This design was run with a modified .lib file in place of the original IHP SG13G2 PDK's. Gate delays, capacitances and power were changed (see the excerpt below), so these are not the results of the original IHP SG13G2. The PDK's .lef, .gds and wire RC files are unchanged.

$ cat config.mk
export PLATFORM = ihp-sg13g2
export DESIGN_NAME = ram_port_arbiter
export DESIGN_NICKNAME = d
export VERILOG_FILES = /design/src/rtl/ram_arb_pkg.sv /design/src/rtl/starve_counter.sv /design/src/rtl/ram_port_arbiter.sv
export SDC_FILE = /design/constraint.sdc
export NUM_CORES = 1
export LEC_CHECK = 0
export ABC_AREA = 1
export BUFFER_PORTS_ARGS = -buffer_cell sg13g2_buf_2
export CAP_MARGIN = 15
export CORE_AREA = 20 20 95 98
export CTS_BUF_LIST = sg13g2_buf_16
export CTS_CLUSTER_SIZE = 6
export DETAILED_ROUTE_END_ITERATION = 8
export DIE_AREA = 0 0 115 118
export LIB_FILES = /design/modified/sg13g2_stdcell_typ_1p20V_25C.lib
export PLACE_DENSITY = 0.76
export SYNTH_ARGS = -nofsm -noshare
export SYNTH_HDL_FRONTEND = slang
export SYNTH_SLANG_ARGS = --single-unit
export TNS_END_PERCENT = 100
$ cat constraint.sdc
create_clock -name clk -period 0.86 [get_ports clk]
set_clock_uncertainty 0.1 [all_clocks]
set_input_delay 0.086 -clock clk [delete_from_list [all_inputs] [get_ports clk]]
set_output_delay 0.086 -clock clk [all_outputs]
set_load 0.1 [all_outputs]
$ cat src/rtl/ram_arb_pkg.sv
// Shared types and default sizes for the frame-buffer RAM port arbiter.
package ram_arb_pkg;

    typedef enum logic [1:0] {
        REQ_NONE,
        REQ_VGA,
        REQ_WR,
        REQ_RD
    } requester_t;

    localparam int DEF_ADDR_BITS  = 21;
    localparam int DEF_DATA_WIDTH = 8;

endpackage

$ cat src/rtl/starve_counter.sv
// Saturating wait counter: counts cycles a request waits ungranted, flags MAX_WAIT-1.
module starve_counter #(
    parameter int MAX_WAIT = 16
) (
    input  logic clk,
    input  logic rst,
    input  logic req,
    input  logic gnt,
    output logic sat
);

    localparam logic [7:0] SAT_VAL = 8'(MAX_WAIT - 1);

    logic [7:0] cnt;

    always_ff @(posedge clk) begin
        if (rst) begin
            cnt <= '0;
        end else if (!req || gnt) begin
            cnt <= '0;
        end else if (cnt != SAT_VAL) begin
            cnt <= cnt + 8'd1;
        end
    end

    // Gated with req so a stale count never wins a grant for an idle requester.
    assign sat = req && (cnt == SAT_VAL);

endmodule

$ cat src/rtl/ram_port_arbiter.sv
// Single-port RAM arbiter: VGA fetch, serial write and serial dump share one port.
// Optional starvation guard enabled by defining ARB_STARVE_GUARD_EN.
module ram_port_arbiter
    import ram_arb_pkg::*;
#(
    parameter int ADDR_BITS  = DEF_ADDR_BITS,
    parameter int DATA_WIDTH = DEF_DATA_WIDTH,
    parameter int MAX_WAIT   = 16
) (
    input  logic                  clk,
    input  logic                  rst,
    input  logic                  vga_req,
    input  logic [ADDR_BITS-1:0]  vga_addr,
    output logic                  vga_gnt,
    output logic                  vga_rvalid,
    input  logic                  wr_req,
    input  logic [ADDR_BITS-1:0]  wr_addr,
    input  logic [DATA_WIDTH-1:0] wr_data,
    output logic                  wr_gnt,
    input  logic                  rd_req,
    input  logic [ADDR_BITS-1:0]  rd_addr,
    output logic                  rd_gnt,
    output logic                  rd_rvalid,
    output logic [DATA_WIDTH-1:0] rdata,
    output logic [ADDR_BITS-1:0]  ram_addr,
    output logic [DATA_WIDTH-1:0] ram_wdata,
    output logic                  ram_we,
    output logic                  ram_re,
    input  logic [DATA_WIDTH-1:0] ram_rdata
);

    if (MAX_WAIT < 2 || MAX_WAIT > 255) begin : g_bad_max_wait
        $error("MAX_WAIT must be in 2..255");
    end

    requester_t winner;
    logic       rr_ptr;      // 0: wr favoured on a tie, 1: rd favoured
    logic       wr_sat;
    logic       rd_sat;
    logic       vga_vld_p1;
    logic       rd_vld_p1;

`ifdef ARB_STARVE_GUARD_EN
    starve_counter #(.MAX_WAIT(MAX_WAIT)) u_wr_wait (
        .clk (clk),
        .rst (rst),
        .req (wr_req),
        .gnt (wr_gnt),
        .sat (wr_sat)
    );

    starve_counter #(.MAX_WAIT(MAX_WAIT)) u_rd_wait (
        .clk (clk),
        .rst (rst),
        .req (rd_req),
        .gnt (rd_gnt),
        .sat (rd_sat)
    );
`else
    assign wr_sat = 1'b0;
    assign rd_sat = 1'b0;
`endif

    // Arbitration: starved wr/rd over VGA, VGA over wr/rd, round-robin between wr and rd.
    always_comb begin
        winner = REQ_NONE;
        if (rst) begin
            winner = REQ_NONE;
        end else if (wr_sat && rd_sat) begin
            winner = rr_ptr ? REQ_RD : REQ_WR;
        end else if (wr_sat) begin
            winner = REQ_WR;
        end else if (rd_sat) begin
            winner = REQ_RD;
        end else if (vga_req) begin
            winner = REQ_VGA;
        end else if (wr_req && rd_req) begin
            winner = rr_ptr ? REQ_RD : REQ_WR;
        end else if (wr_req) begin
            winner = REQ_WR;
        end else if (rd_req) begin
            winner = REQ_RD;
        end
    end

    always_comb begin
        vga_gnt  = 1'b0;
        wr_gnt   = 1'b0;
        rd_gnt   = 1'b0;
        ram_we   = 1'b0;
        ram_re   = 1'b0;
        ram_addr = '0;
        case (winner)
            REQ_VGA: begin
                vga_gnt  = 1'b1;
                ram_re   = 1'b1;
                ram_addr = vga_addr;
            end
            REQ_WR: begin
                wr_gnt   = 1'b1;
                ram_we   = 1'b1;
                ram_addr = wr_addr;
            end
            REQ_RD: begin
                rd_gnt   = 1'b1;
                ram_re   = 1'b1;
                ram_addr = rd_addr;
            end
            default: ;
        endcase
    end

    assign ram_wdata = wr_data;

    always_ff @(posedge clk) begin
        if (rst) begin
            rr_ptr <= 1'b0;
        end else if (winner == REQ_WR || winner == REQ_RD) begin
            rr_ptr <= ~rr_ptr;
        end
    end

    // Stage p1: read response returns one cycle after the grant.
    always_ff @(posedge clk) begin
        if (rst) begin
            vga_vld_p1 <= 1'b0;
            rd_vld_p1  <= 1'b0;
        end else begin
            vga_vld_p1 <= (winner == REQ_VGA);
            rd_vld_p1  <= (winner == REQ_RD);
        end
    end

    // A response in flight when rst rises is dropped in that same cycle.
    assign vga_rvalid = vga_vld_p1 && !rst;
    assign rd_rvalid  = rd_vld_p1 && !rst;
    assign rdata      = ram_rdata;

endmodule

$ cat ihp-sg13g2_excerpts/config.mk
# Some lines of ihp-sg13g2/config.mk
# The design's config.mk overrides what is set with ?=.
export DONT_USE_CELLS += \
sg13g2_lgcp_1 \
sg13g2_sighold \
sg13g2_slgcp_1 \
sg13g2_dfrbp_2
export IO_PLACER_V ?= Metal2
export IO_PLACER_H ?= Metal3
export MIN_ROUTING_LAYER    ?= Metal2
export MAX_ROUTING_LAYER    ?= Metal5
$ cat ihp-sg13g2_excerpts/tech.lef
# Some lines of ihp-sg13g2/lef/sg13g2_tech.lef
LAYER Metal2
  TYPE ROUTING ;
  DIRECTION VERTICAL ;
  PITCH 0.48 ;
  WIDTH 0.20 ;
END Metal2
LAYER Metal3
  TYPE ROUTING ;
  DIRECTION HORIZONTAL ;
  PITCH 0.42 ;
  WIDTH 0.20 ;
END Metal3
LAYER Metal4
  TYPE ROUTING ;
  DIRECTION VERTICAL ;
  PITCH 0.48 ;
  WIDTH 0.20 ;
END Metal4
LAYER Metal5
  TYPE ROUTING ;
  DIRECTION HORIZONTAL ;
  PITCH 0.42 ;
  WIDTH 0.20 ;
END Metal5
# Some lines of ihp-sg13g2/lef/sg13g2_stdcell.lef
SITE CoreSite
  CLASS CORE ;
  SIZE 0.48 BY 3.78 ;
END CoreSite
$ cat ihp-sg13g2_excerpts/setRC.tcl
# Some lines of ihp-sg13g2/setRC.tcl
# Resistance in kohm and capacitance in pF, per um of wire. Final timing uses extracted values instead.
set_layer_rc -layer Metal2 -resistance 2.53519E-03 -capacitance 1.69121E-04
set_layer_rc -layer Metal3 -resistance 1.54329E-03 -capacitance 1.82832E-04
set_layer_rc -layer Metal4 -resistance 6.31424E-04 -capacitance 1.66454E-04
set_layer_rc -layer Metal5 -resistance 6.84051E-04 -capacitance 8.57431E-05
set_wire_rc -signal -resistance 2.07259E-03 -capacitance 1.73072E-04
set_wire_rc -clock -resistance 2.48603E-03 -capacitance 1.44812E-04
$ cat ihp-sg13g2_excerpts/modified/cells.lib
/* modified .lib (not the original values) */
/* An excerpt, not the whole library; the values are the modified ones that the flow read. Cells:
   for some kinds of gate, the type with the most instances after synthesis of run 1. Some cells of
   the worst setup path after synthesis of run 1 are included. Delay tables are given for some arcs
   of that path, cut to the rows and columns near its slews and loads. The other tables are samples,
   cut to their first index points. Other cells, attributes and tables are omitted. */
/* /design/modified/sg13g2_stdcell_typ_1p20V_25C.lib (modified) */
library (sg13g2_stdcell_typ_1p20V_25C) {
  delay_model : table_lookup;
  capacitive_load_unit (1,pf);
  leakage_power_unit : "1pW";
  time_unit : "1ns";
  voltage_unit : "1V";
  nom_voltage : 1.2;
  power_lut_template (POWER_7x7ds1) {
    variable_1 : input_transition_time;
    variable_2 : total_output_net_capacitance;
  }
  lu_table_template (TIMING_DELAY_7x7ds1) {
    variable_1 : input_net_transition;
    variable_2 : total_output_net_capacitance;
  }
  power_lut_template (passive_POWER_7x1ds1) {
    variable_1 : input_transition_time;
  }
  cell (sg13g2_a21oi_1) {
    area : 9.072;
    cell_leakage_power : 164.847;
    pin (Y) {
      direction : "output";
      function : "!((A1*A2)+B1)";
      max_capacitance : 0.3;
      timing () {
        related_pin : "A1";
        timing_sense : negative_unate;
        timing_type : combinational;
        cell_rise (TIMING_DELAY_7x7ds1) {
          index_1 ("0.0186, 0.0966, 0.174");
          index_2 ("0.001, 0.0234");
          values ( \
            "0.0567613, 0.216231", \
            "0.0879038, 0.255506", \
            "0.104951, 0.288527" \
          );
        }
      }
    }
    pin (A1) {
      direction : "input";
      capacitance : 0.00277281;
      rise_capacitance : 0.00274705;
      fall_capacitance : 0.00279857;
    }
    pin (A2) {
      direction : "input";
      capacitance : 0.00280553;
      rise_capacitance : 0.00284815;
      fall_capacitance : 0.00276291;
    }
    pin (B1) {
      direction : "input";
      capacitance : 0.00264803;
      rise_capacitance : 0.0027129;
      fall_capacitance : 0.00258317;
    }
  }
  cell (sg13g2_buf_1) {
    area : 7.2576;
    cell_leakage_power : 113.627;
    pin (X) {
      direction : "output";
      function : "A";
      max_capacitance : 0.3;
      timing () {
        related_pin : "A";
        timing_sense : positive_unate;
        timing_type : combinational;
        cell_rise (TIMING_DELAY_7x7ds1) {
          index_1 ("0.3294, 0.6408, 1.263, 2.5074");
          index_2 ("0.039, 0.0648, 0.108");
          values ( \
            "0.283114, 0.365467, 0.503503", \
            "0.335935, 0.418183, 0.555706", \
            "0.411933, 0.493525, 0.631235", \
            "0.521502, 0.604124, 0.742233" \
          );
        }
      }
    }
    pin (A) {
      direction : "input";
      capacitance : 0.00196915;
      rise_capacitance : 0.00199468;
      fall_capacitance : 0.00194362;
    }
  }
  cell (sg13g2_buf_8) {
    area : 23.5872;
    pin (X) {
      direction : "output";
      function : "A";
      max_capacitance : 2.4;
      timing () {
        related_pin : "A";
        timing_sense : positive_unate;
        timing_type : combinational;
        cell_fall (TIMING_DELAY_7x7ds1) {
          index_1 ("0.0186, 0.0966");
          index_2 ("0.001, 0.1872");
          values ( \
            "0.0724969, 0.147872", \
            "0.115228, 0.191994" \
          );
        }
      }
    }
    pin (A) {
      direction : "input";
      capacitance : 0.00745223;
      rise_capacitance : 0.0075767;
      fall_capacitance : 0.00732777;
    }
  }
  cell (sg13g2_dfrbpq_1) {
    area : 48.9888;
    cell_leakage_power : 556.462;
    pin (Q) {
      direction : "output";
      function : "IQ";
      max_capacitance : 0.3;
      timing () {
        related_pin : "CLK";
        timing_sense : non_unate;
        timing_type : rising_edge;
        cell_fall (TIMING_DELAY_7x7ds1) {
          index_1 ("0.0186, 0.0966, 0.174");
          index_2 ("0.001, 0.0234");
          values ( \
            "0.152742, 0.207027", \
            "0.189975, 0.244384", \
            "0.215005, 0.269386" \
          );
        }
      }
    }
    pin (CLK) {
      direction : "input";
      capacitance : 0.00296356;
      rise_capacitance : 0.0031772;
      fall_capacitance : 0.0027143;
      internal_power () {
        rise_power (passive_POWER_7x1ds1) {
          index_1 ("0.0186, 0.0966, 0.174");
          values ( \
            "0.00950025, 0.00916803, 0.00919073" \
          );
        }
      }
    }
    pin (D) {
      direction : "input";
      capacitance : 0.00151899;
      rise_capacitance : 0.0015082;
      fall_capacitance : 0.0015298;
    }
    pin (RESET_B) {
      direction : "input";
      capacitance : 0.00544273;
      rise_capacitance : 0.00545335;
      fall_capacitance : 0.00543387;
    }
    ff (IQ,IQN) {
      clear : "RESET_B'";
      clocked_on : "CLK";
      next_state : "D";
    }
  }
  cell (sg13g2_inv_1) {
    area : 5.4432;
    cell_leakage_power : 100.175;
    pin (Y) {
      direction : "output";
      function : "!(A)";
      max_capacitance : 0.3;
      timing () {
        related_pin : "A";
        timing_sense : negative_unate;
        timing_type : combinational;
        cell_rise (TIMING_DELAY_7x7ds1) {
          index_1 ("0.0186, 0.0966");
          index_2 ("0.001, 0.0234");
          values ( \
            "0.0257059, 0.106121", \
            "0.0497917, 0.159224" \
          );
        }
      }
    }
    pin (A) {
      direction : "input";
      capacitance : 0.0030395;
      rise_capacitance : 0.00309435;
      fall_capacitance : 0.00298465;
    }
  }
  cell (sg13g2_nor2_1) {
    area : 7.2576;
    pin (Y) {
      direction : "output";
      function : "!(A+B)";
      max_capacitance : 0.3;
      timing () {
        related_pin : "B";
        timing_sense : negative_unate;
        timing_type : combinational;
        cell_rise (TIMING_DELAY_7x7ds1) {
          index_1 ("0.0186, 0.0966");
          index_2 ("0.0648, 0.108");
          values ( \
            "0.46711, 0.752604", \
            "0.508482, 0.794456" \
          );
        }
      }
    }
    pin (A) {
      direction : "input";
      capacitance : 0.00279743;
      rise_capacitance : 0.00277121;
      fall_capacitance : 0.00282365;
    }
    pin (B) {
      direction : "input";
      capacitance : 0.00268554;
      rise_capacitance : 0.00275335;
      fall_capacitance : 0.00261771;
    }
  }
  cell (sg13g2_nor2_2) {
    area : 10.8864;
    pin (Y) {
      direction : "output";
      function : "!(A+B)";
      max_capacitance : 0.3;
      timing () {
        related_pin : "A";
        timing_sense : negative_unate;
        timing_type : combinational;
        cell_rise (TIMING_DELAY_7x7ds1) {
          index_1 ("0.0186, 0.0966, 0.174");
          index_2 ("0.001, 0.0234, 0.039");
          values ( \
            "0.0453038, 0.122133, 0.174294", \
            "0.0721373, 0.157433, 0.210509", \
            "0.085779, 0.184839, 0.241011" \
          );
        }
      }
      timing () {
        related_pin : "B";
        timing_sense : negative_unate;
        timing_type : combinational;
        cell_fall (TIMING_DELAY_7x7ds1) {
          index_1 ("0.0186, 0.0966");
          index_2 ("0.001, 0.0234, 0.039, 0.0648");
          values ( \
            "0.0227207, 0.054752, 0.0748131, 0.107821", \
            "0.0444283, 0.100107, 0.125856, 0.163236" \
          );
        }
      }
    }
    pin (A) {
      direction : "input";
      capacitance : 0.00533905;
      rise_capacitance : 0.00529699;
      fall_capacitance : 0.00538112;
    }
    pin (B) {
      direction : "input";
      capacitance : 0.00515597;
      rise_capacitance : 0.00529103;
      fall_capacitance : 0.00502091;
    }
  }
  cell (sg13g2_nor2b_1) {
    area : 9.072;
    cell_leakage_power : 113.324;
    pin (Y) {
      direction : "output";
      function : "!(A+!B_N)";
      max_capacitance : 0.3;
      internal_power () {
        related_pin : "B_N";
        rise_power (POWER_7x7ds1) {
          index_1 ("0.0186, 0.0966, 0.174");
          index_2 ("0.001, 0.0234");
          values ( \
            "0.00366731, 0.00380789", \
            "0.00358357, 0.00376351", \
            "0.00355554, 0.00372081" \
          );
        }
      }
    }
    pin (A) {
      direction : "input";
      capacitance : 0.0026896;
      rise_capacitance : 0.00275759;
      fall_capacitance : 0.00262161;
    }
    pin (B_N) {
      direction : "input";
      capacitance : 0.00208466;
      rise_capacitance : 0.00211244;
      fall_capacitance : 0.00205688;
    }
  }
  cell (sg13g2_or3_1) {
    area : 12.7008;
    cell_leakage_power : 152.404;
    pin (X) {
      direction : "output";
      function : "(A+B+C)";
      max_capacitance : 0.3;
      timing () {
        related_pin : "A";
        timing_sense : positive_unate;
        timing_type : combinational;
        cell_rise (TIMING_DELAY_7x7ds1) {
          index_1 ("0.0186, 0.0966");
          index_2 ("0.001, 0.0234, 0.039");
          values ( \
            "0.050354, 0.103114, 0.137207", \
            "0.0822448, 0.135312, 0.169375" \
          );
        }
      }
      internal_power () {
        related_pin : "C";
        rise_power (POWER_7x7ds1) {
          index_1 ("0.0186, 0.0966, 0.174");
          index_2 ("0.001, 0.0234");
          values ( \
            "0.00725147, 0.00783175", \
            "0.00689567, 0.00732809", \
            "0.0068073, 0.00709313" \
          );
        }
      }
    }
    pin (A) {
      direction : "input";
      capacitance : 0.00228292;
      rise_capacitance : 0.00229223;
      fall_capacitance : 0.00227362;
    }
    pin (B) {
      direction : "input";
      capacitance : 0.00222431;
      rise_capacitance : 0.00225665;
      fall_capacitance : 0.00219197;
    }
    pin (C) {
      direction : "input";
      capacitance : 0.00211471;
      rise_capacitance : 0.00219946;
      fall_capacitance : 0.00202997;
    }
  }
  cell (sg13g2_tiehi) {
    area : 7.2576;
    cell_leakage_power : 60.9694;
    pin (L_HI) {
      direction : "output";
      function : "1";
    }
  }
  cell (sg13g2_xor2_1) {
    area : 14.5152;
    cell_leakage_power : 190.362;
    pin (X) {
      direction : "output";
      function : "(A^B)";
      max_capacitance : 0.3;
      timing () {
        related_pin : "A";
        timing_sense : non_unate;
        timing_type : combinational;
        cell_rise (TIMING_DELAY_7x7ds1) {
          index_1 ("0.0186, 0.0966, 0.174");
          index_2 ("0.001, 0.0234");
          values ( \
            "0.0763441, 0.247867", \
            "0.113541, 0.290897", \
            "0.136305, 0.327119" \
          );
        }
      }
    }
    pin (A) {
      direction : "input";
      capacitance : 0.00654961;
      rise_capacitance : 0.00662756;
      fall_capacitance : 0.00647164;
    }
    pin (B) {
      direction : "input";
      capacitance : 0.0058546;
      rise_capacitance : 0.00594712;
      fall_capacitance : 0.00576207;
    }
  }
}
# results with the modified .lib
; The excerpt's cells in the synthesized netlist of run 1
[synth_cells_by_type]
columns = cell_type, count, total_area_um2
row1 = nor2b_1, 44, 399.2
row2 = inv_1, 26, 141.5
row3 = or3_1, 22, 279.4
row4 = buf_1, 17, 123.4
row5 = nor2_1, 5, 36.3
row6 = buf_8, 4, 94.3
row7 = dfrbpq_1, 3, 147.0
row8 = nor2_2, 2, 21.8
row9 = xor2_1, 1, 14.5
row10 = a21oi_1, 1, 9.1
row11 = tiehi, 1, 7.3
row12 = other types (6), 31, 571.5
row13 = total, 157, 1845.2

; Slew, load and delay along the worst setup path after synthesis of run 1
; No wires, ideal clock.
[synth_launch]
path_type = reg-to-output
launch_clk_at_ns = 0.0000
[synth_arcs]
columns = cell_type, arc, edge_in_out, input_slew_ns, fanout, load_pF, arc_delay_ns
row1 = dfrbpq_1, CLK->Q, rise->fall, 0.0000, 2, 0.0118, 0.1702
row2 = nor2_2, A->Y, fall->rise, 0.0452, 2, 0.0075, 0.0775
row3 = nor2_2, B->Y, rise->fall, 0.0585, 5, 0.0248, 0.0800
row4 = buf_8, A->X, fall->fall, 0.0610, 10, 0.0454, 0.1139
row5 = nor2_1, B->Y, fall->rise, 0.0387, 2, 0.1020, 0.7237
row6 = buf_1, A->X, rise->rise, 0.9640, 1, 0.1000, 0.5694
[synth_path_end]
arrival_ns = 1.7347
required_ns = 0.6740
slack_ns = -1.0607

# results with the modified .lib
==> results of run 1 <==
power by group:
group	internal, mW	switching (mW)
sequential	0.171	0.00162
clock	0.655	0.0848
combinational	0.613	0.485
layout make-up:
cell class              count  area (sq um)  area share
multi-input cells          98          1160       0.326
flip-flops and latches      3           149      0.0416
clock buffers               3           136      0.0381
clock inverters             1          5.44     0.00152
inverters                  28           185      0.0518
tie cells                   3          21.8     0.00609
repair buffers            120          1910       0.535
routing by layer:
layer	global-route usage	up-vias	routed length (um)
Metal1	-	658	-
Metal2	0.148	475	3380
Metal5	0	-	0
Metal4	0.00103	0	33
Metal3	0.0991	10	2720
kinds of logic after synthesis:
logic type	count (synthesis)	share of synthesized area
AO/OA/AOI/OAI	1	0.00492
XOR/XNOR	1	0.00787
AND/OR/NAND/NOR	96	0.587
flip-flops	3	0.0796
other	1	0.00393
buffers and inverters	55	0.317
cells in the mapped netlist (all sizes together):
cell | count | share of area
a21oi | 1 | 0.0049
nor3 | 21 | 0.18
nor2 | 7 | 0.031
inv | 28 | 0.085
tiehi | 1 | 0.0039
dfrbpq | 3 | 0.080
or2 | 2 | 0.0098
nor2b | 44 | 0.22
or3 | 22 | 0.15
buf | 27 | 0.23
xor2 | 1 | 0.0079
critical path: stages (launching register included):
cell and delay (ps):
dfrbpq_2 180, nor2_2 40, nor2_2 170, buf_8 170, nor3_2 40, or3_2 150, buf_16 110
timing repair:
item | 4_1_cts | 5_1_grt
endpoints found under the setup margin | 26 | 27
setup buffers | 0 | 1
pin swaps | 16 | 2
gates resized for setup | 78 | 8
state kept, by name, summed over array words and instances (netlist names):
register / count
rd_vld_p1: 1
rr_ptr: 1
vga_vld_p1: 1
how the worst max path moves through the flow:
stage	from	to	slack, ps	cells after the start
6_report	rr_ptr	ram_addr[18]	-310	6
5_1_grt	rr_ptr	ram_addr[18]	-370	6
4_1_cts	rr_ptr	ram_addr[5]	-330	6
3_5_place_dp	rst	ram_addr[6]	-350	7
3_3_place_gp	rst	ram_addr[11]	-350	7
2_1_floorplan	rr_ptr	wr_gnt	-440	5
==> impl_metrics.tcl, run 1 <==
set metrics [dict create \
    vdd_drop_max_mv 5.20 \
    die_area_sq_um 13600 \
    path_max_fanout 8 \
    taps 0 \
    hold_depth 0 \
    cts_made_buffers 3 \
    max_slew_margin 0.924 \
    drive_gt1_frac 0.645 \
    p_leak_nw 163 \
    final.setup.tns_ps -7080 \
    start_util 0.345 \
    portBuffers 95 \
    die_h_um 118 \
    fin_crit_ps 1170 \
    rows 19 \
    grt_usage 0.0609 \
    n_antenna_cell 0 \
    drv_fanout 0 \
    routed_wl_um 6130 \
    crit_type "reg -> out" \
    rrSetupSlack_ps 120 \
    clk_latency_ps 130 \
    holdWs_ps 72.1 \
    antenna_found_initial 0 \
    tightest_slew_ps 190 \
    grt_pass1_wl_um 8780 \
    core-area_sq_um 5340 \
    endpoint_kind "primary output" \
    postRouteAntennaNets 0 \
    fin_crit_sh 1.36 \
    areaGrowthSynthToFinish_pct 93.7 \
    place_congestion 0.603 \
    die_w_um 115 \
    r2r_cells 4 \
    grt_pass1_vias 1258 \
    start_kind "flop" \
    synth.yosys.warnings 1 \
    clock_path_buffers 2 \
    drtIter0Drc 36 \
    placed_area_sq_um 2570 \
    synthCells 157 \
    drc 0 \
    r2r-start "rr_ptr" \
    num_vias 1143 \
    dpl_worst_slack_ps -348 \
    status "complete, but fails checks" \
    hold_violations 0 \
    dp_hpwl_um 5070 \
    fin_nets 341 \
    cts_root_buf "buf_16" \
    ctsHtreeMaxLevel 1 \
    violations "setup timing" \
    synth_area_sq_um 1850 \
    max_clock_freq_ghz 0.854 \
    ys_types 17 \
    ys_ff_latch 3 \
    cts_tree "built" \
    synth.yosys.seq_area_share 0.0796 \
    numPlacedInstances 251 \
    cts_hold_buf 0 \
    drv_cap 0 \
    ios 128 \
    arrival_ps 980 \
    cts.sinks 3 \
    holdCritPathClass "in -> out" \
    grt_max_degree 9 \
    worstPathRequired_ps 670 \
    viasPerCell 4.46 \
    mostFrequentLayoutCell "buf_2" \
    final_cells 256 \
    fill_cells 301 \
    cts.clk_slew.worst_paths_ps 20 \
    first_pass_iters 4 \
    finalWorstSetupSlack_ps -311 \
    setup_viol_count_final 25 \
    final_cell_mix "buf_2 (75), nor2b_1 (42), inv_1 (25), or3_2 (21), buf_16 (20)" \
    gr-total-overflow 0 \
    power.density_nw_per_um2 563 \
    grt_setup_unrepaired "yes" \
    wl_per_cell_um 23.9 \
    syn-mean-instance-area_sq_um 11.8 \
    p_total_mw 2.01 \
    r2r_end "rd_vld_p1" \
    min_to "rdata[7]" \
    hold_path.startpoint "ram_rdata[7]" \
    slew_viol_final 0 \
    postLayoutCoreUtil 0.669 \
    finalInstanceArea_sq_um 3570 \
]
No activity file was read; power rests on OpenSTA's default activity.
==> run 2, diff against run 1 <==
==> constraint.sdc (replaced) <==
create_clock -name clk -period 0.86 [get_ports clk]
set_clock_uncertainty 0.1 [all_clocks]
set_input_delay 0.129 -clock clk [delete_from_list [all_inputs] [get_ports clk]]
set_output_delay 0.129 -clock clk [all_outputs]
set_load 0.1 [all_outputs]
# results with the modified .lib
==> impl_metrics.tcl, run 2 (synthesized netlist as in run 1, its figures left out) <==
set metrics [dict create \
    status "complete, but fails checks" \
    violations "setup timing" \
    ctsHtreeMaxLevel 1 \
    p_leak_nw 161 \
    grt_pass1_wl_um 9500 \
    placed_area_sq_um 2570 \
    gr-total-overflow 0 \
    cts.sinks 3 \
    max_slew_margin 0.926 \
    max_clock_freq_ghz 0.814 \
    die_w_um 115 \
    wl_per_cell_um 26.3 \
    n_antenna_cell 0 \
    tightest_slew_ps 185 \
    final_cell_mix "buf_2 (71), nor2b_1 (42), inv_1 (26), buf_16 (26), or3_2 (22)" \
    antenna_found_initial 0 \
    place_congestion 0.601 \
    cts_tree "built" \
    viasPerCell 4.54 \
    r2r_cells 4 \
    drv_cap 0 \
    cts_hold_buf 0 \
    drv_fanout 0 \
    first_pass_iters 4 \
    final.setup.tns_ps -8470 \
    drc 0 \
    rrSetupSlack_ps 120 \
    grt_setup_unrepaired "yes" \
    clock_path_buffers 2 \
    dpl_worst_slack_ps -430 \
    rows 19 \
    vdd_drop_max_mv 6.85 \
    arrival_ps 1000 \
    fin_nets 342 \
    cts.clk_slew.worst_paths_ps 20 \
    holdWs_ps 158 \
    start_kind "flop" \
    clk_latency_ps 130 \
    top_regs "rd_vld_p1 x1, rr_ptr x1, vga_vld_p1 x1" \
    postLayoutCoreUtil 0.717 \
    start_util 0.345 \
    routed_wl_um 6770 \
    mostFrequentLayoutCell "buf_2" \
    die_h_um 118 \
    endpoint_kind "primary output" \
    worstPathRequired_ps 630 \
    path_max_fanout 5 \
    fin_crit_sh 1.43 \
    drive_gt1_frac 0.654 \
    die_area_sq_um 13600 \
    grt_pass1_vias 1340 \
    postRouteAntennaNets 0 \
    crit_path_end "ram_addr[14]" \
    slew_viol_final 0 \
    power.density_nw_per_um2 545 \
    holdCritPathClass "in -> out" \
    areaGrowthSynthToFinish_pct 108 \
    grt_usage 0.0655 \
    core-area_sq_um 5340 \
    r2r-start "rr_ptr" \
    cts_made_buffers 3 \
    hold_depth 0 \
    portBuffers 95 \
    ios 128 \
    crit_start "rr_ptr" \
    fin_crit_ps 1230 \
    r2r_end "rd_vld_p1" \
    setup_viol_count_final 25 \
    taps 0 \
    finalInstanceArea_sq_um 3830 \
    hold_violations 0 \
    crit_type "reg -> out" \
    grt_max_degree 9 \
    drtIter0Drc 71 \
    finalWorstSetupSlack_ps -368 \
    dp_hpwl_um 5000 \
    cts_root_buf "buf_16" \
    num_vias 1167 \
]
[run 2: changes by cell type in the layout (fill, tap and decap cells not counted), moves of 3 or more]
cell    change
buf_16      +6
buf_2       -4
buf_4       -3
buf_8       +3
[run 2: per-layer routing]
layer | track usage | up-vias | share of wire | wire length [um]
Metal4 | 0 | 0 | 0.012 | 83
Metal5 | 0 | - | 0 | 0
Metal1 | - | 661 | - | -
Metal3 | 0.102 | 12 | 0.42 | 2840
Metal2 | 0.167 | 494 | 0.57 | 3840
[run 2: timing repair]
action	in CTS	in global routing
cloned	0	0
pin swaps	16	3
setup buffers	2	1
setup endpoints to repair	28	28
resized for setup	88	17
[run 2: critical path, cell delays in order, from the launching register on]
cell and delay [ps]:
dfrbpq_2 180, nor2_2 40, nor2_2 170, buf_2 170, nor3_2 40, or3_2 150, buf_16 110
[run 2: worst min path at each step]
stage	startpoint	end	slack, ps
6_report	ram_rdata[1]	rdata[1]	160
5_1_grt	wr_data[3]	ram_wdata[3]	160
4_1_cts	wr_data[0]	ram_wdata[0]	160
3_5_place_dp	wr_data[0]	ram_wdata[0]	160
3_3_place_gp	wr_data[0]	ram_wdata[0]	160
2_1_floorplan	rst	vga_vld_p1	90
[run 2: power by group]
group	internal (mW)	switching, mW	total [mW]
clock	0.655	0.0872	0.742
sequential	0.171	0.00159	0.173
combinational	0.673	0.500	1.17
total	1.50	0.588	2.09
[run 2: metrics by stage]
| step | instances | power, mW |
|---|---|---|
| 5_1_grt | 257 | 2.14 |
| 6_report | 257 | 2.09 |
| 3_3_place_gp | 251 | 0.914 |
| 4_1_cts | 257 | 2.02 |
| 3_5_place_dp | 251 | 0.919 |
| 2_1_floorplan | 159 | 0.890 |
[run 2: layout make-up]
type                       count  area, sq um
multi-input combinational     98         1170
sequential                     3          149
fill                         246         1510
clock buffer                   3          136
clock inverter                 1         5.44
inverter                      28          183
tie                            3         21.8
timing repair buffer         121         2170
==> run 3, diff against run 2 <==
--- a/config.mk
+++ b/config.mk
@@ -6,12 +6,11 @@
 export NUM_CORES = 1
 export LEC_CHECK = 0
-export ABC_AREA = 1
 export BUFFER_PORTS_ARGS = -buffer_cell sg13g2_buf_2
 export CAP_MARGIN = 15
-export CORE_AREA = 20 20 95 98
+export CORE_AREA = 20 20 93 96
 export CTS_BUF_LIST = sg13g2_buf_16
 export CTS_CLUSTER_SIZE = 6
 export DETAILED_ROUTE_END_ITERATION = 8
-export DIE_AREA = 0 0 115 118
+export DIE_AREA = 0 0 113 116
 export LIB_FILES = /design/modified/sg13g2_stdcell_typ_1p20V_25C.lib
 export PLACE_DENSITY = 0.76
--- a/constraint.sdc
+++ b/constraint.sdc
@@ -3,3 +3,3 @@
 set_input_delay 0.129 -clock clk [delete_from_list [all_inputs] [get_ports clk]]
 set_output_delay 0.129 -clock clk [all_outputs]
-set_load 0.1 [all_outputs]
+set_load 0.05 [all_outputs]
# results with the modified .lib
==> impl_metrics.tcl, run 3 <==
set metrics [dict create \
    status "complete, but fails checks" \
    violations "setup timing" \
    min_to "vga_vld_p1" \
    grt_setup_unrepaired "yes" \
    arrival_ps 1090 \
    synth_area_sq_um 1670 \
    cts_made_buffers 3 \
    postRouteAntennaNets 0 \
    fin_nets 345 \
    holdCritPathClass "in -> reg" \
    synth_most_common_cell "nand4_1" \
    max_clock_freq_ghz 0.758 \
    grt_max_degree 9 \
    synth_comb_area_leader "simple AND/OR/NAND/NOR gates" \
    numPlacedInstances 252 \
    grt_pass1_wl_um 9620 \
    yosys.area_share.simple 0.565 \
    n_antenna_cell 0 \
    drc 0 \
    r2r_cells 3 \
    hold_depth 3 \
    synth.top_cell.area_share 0.274 \
    timing.critical_path.mode_cell "buf_4" \
    areaGrowthSynthToFinish_pct 73.8 \
    die_w_um 113 \
    synth_commonest_cells "nand4_1 (42), nand2_1 (21), nand3_1 (21), buf_1 (17), buf_8 (7)" \
    fin_crit_ps 1320 \
    start_util 0.321 \
    power.density_nw_per_um2 550 \
    synthMuxAreaShare 0 \
    final_cells 260 \
    ios 128 \
    yosys.area.top_type "nand4_1" \
    syn-mean-instance-area_sq_um 12.1 \
    crit_type "reg -> out" \
    viasPerCell 5.36 \
    ys.flop_type "dfrbpq_1" \
    path_max_fanout 8 \
    mostFrequentLayoutCell "buf_2" \
    synthCells 138 \
    clk_latency_ps 130 \
    dp_hpwl_um 5580 \
    setup_viol_count_final 25 \
    wl_per_cell_um 26.4 \
    final_cell_mix "buf_2 (85), nand4_1 (42), buf_1 (30), buf_4 (23)" \
    ys_ff_latch 3 \
    synth_compound_area_frac 0.0163 \
    first_pass_iters 4 \
    synth.yosys.warnings 1 \
    routed_wl_um 6850 \
    top_regs "rd_vld_p1 x1, rr_ptr x1, vga_vld_p1 x1" \
    rrSetupSlack_ps 30 \
    gr-total-overflow 0 \
    fill_cells 326 \
    tightest_slew_ps 188 \
    rows 19 \
    num_vias 1393 \
    synth_xor_area_frac 0 \
    dpl_worst_slack_ps -426 \
    crit_path_max_incr_delay_ps 190 \
    hold_violations 0 \
    r2r-start "rr_ptr" \
    finalWorstSetupSlack_ps -460 \
    path_buf_inv 2 \
    endpoint_kind "primary output" \
    r2r_end "rd_vld_p1" \
    cp_top_family "simple AND/OR/NAND/NOR gates" \
    hold_path.startpoint "vga_req" \
    core-area_sq_um 5210 \
    drtIter0Drc 73 \
    clock_path_buffers 2 \
    cts.sinks 3 \
    ys_types 20 \
    p_leak_nw 176 \
    die_area_sq_um 13100 \
    grt_usage 0.0675 \
    cts_root_buf "buf_16" \
    place_congestion 0.606 \
    max_slew_margin 0.925 \
    crit_chain "nand2b_2 -> buf_4 -> nand4_1 -> nand3_1 -> buf_4" \
    portBuffers 95 \
    fin_crit_sh 1.53 \
    drv_cap 0 \
    drive_gt1_frac 0.519 \
    vdd_drop_max_mv 7.33 \
    final.setup.tns_ps -10200 \
    taps 0 \
    p_total_mw 1.60 \
    ctsHtreeMaxLevel 1 \
    yosys-top-cells-area "nand4_1 (27%), nand3_1 (11%), buf_16 (11%)" \
    cts_tree "built" \
    die_h_um 116 \
    grt_pass1_vias 1419 \
    drv_fanout 0 \
    synth.yosys.seq_area_share 0.0879 \
    slew_viol_final 0 \
    crit_path_top_delay_cell "dfrbpq_2" \
    worstPathRequired_ps 630 \
    start_kind "flop" \
    holdWs_ps 144 \
    cts.clk_slew.worst_paths_ps 20 \
    antenna_found_initial 0 \
]
==> run 3: cell count changes after synthesis, moves of 19 or more <==
cell,change
nor3_2,-19
nand4_1,+42
inv_1,-26
or3_1,-22
nand2_1,+21
nand3_1,+21
nor2b_1,-41
==> run 3: stage by stage <==
stage | util | cell area (sq um)
after floorplan | - | 1730
after CTS | 0.541 | 2820
final | 0.558 | 2900
after detailed placement | 0.463 | 2410
after global placement | 0.463 | 2410
after global routing | 0.558 | 2900
==> run 3: where the power goes <==
part | total (mW) | switching [mW] | internal, mW
logic | 0.676 | 0.316 | 0.360
clock network | 0.748 | 0.0930 | 0.655
registers | 0.173 | 0.00231 | 0.171
==> run 3: kinds of logic (layout without fill, tap and decap cells) <==
logic type,Yosys count,after routing
buffers and inverters,34,154
AOI/OAI and AO/OA,3,3
other,1,3
DFF,3,3
and+or+nand+nor,97,97
==> run 3: what timing repair did <==
action / CTS / global route
setup endpoints to repair: 27 / 28
pin swaps: 7 / 8
setup buffers: 4 / 1
gates resized for setup: 41 / 11
hold buffers: 0 / 0
endpoints found under the hold margin: 0 / 0
==> run 3: worst max-delay path by stage <==
stage,start,to,cells after the start
global placement,rst,ram_addr[5],7
detailed placement,rst,ram_addr[1],7
CTS,rr_ptr,ram_addr[13],5
finish,rr_ptr,ram_addr[15],5
floorplan,rr_ptr,ram_addr[10],4
global route,rr_ptr,ram_addr[13],5
==> run 3: final cells by class <==
cell class	count	area, sq um	area share
clock buffer	3	136	0.0468
clock inverter	1	5.44	0.00187
multi-input combinational	100	987	0.340
sequential	3	149	0.0512
tie	3	21.8	0.00750
timing repair buffer	150	1610	0.553
==> run 3: worst min-delay path, delay by kind of cell <==
kind	cells	cell delay (ps)
buf+inv	2	140
simple gates	1	70
==> run 3: layer usage <==
metal | global-route usage | vias to the layer above | routed length (um)
Metal1 | - | 735 | -
Metal2 | 0.159 | 633 | 3520
Metal3 | 0.115 | 25 | 3240
Metal4 | 0 | 0 | 90
Metal5 | 0 | - | 0
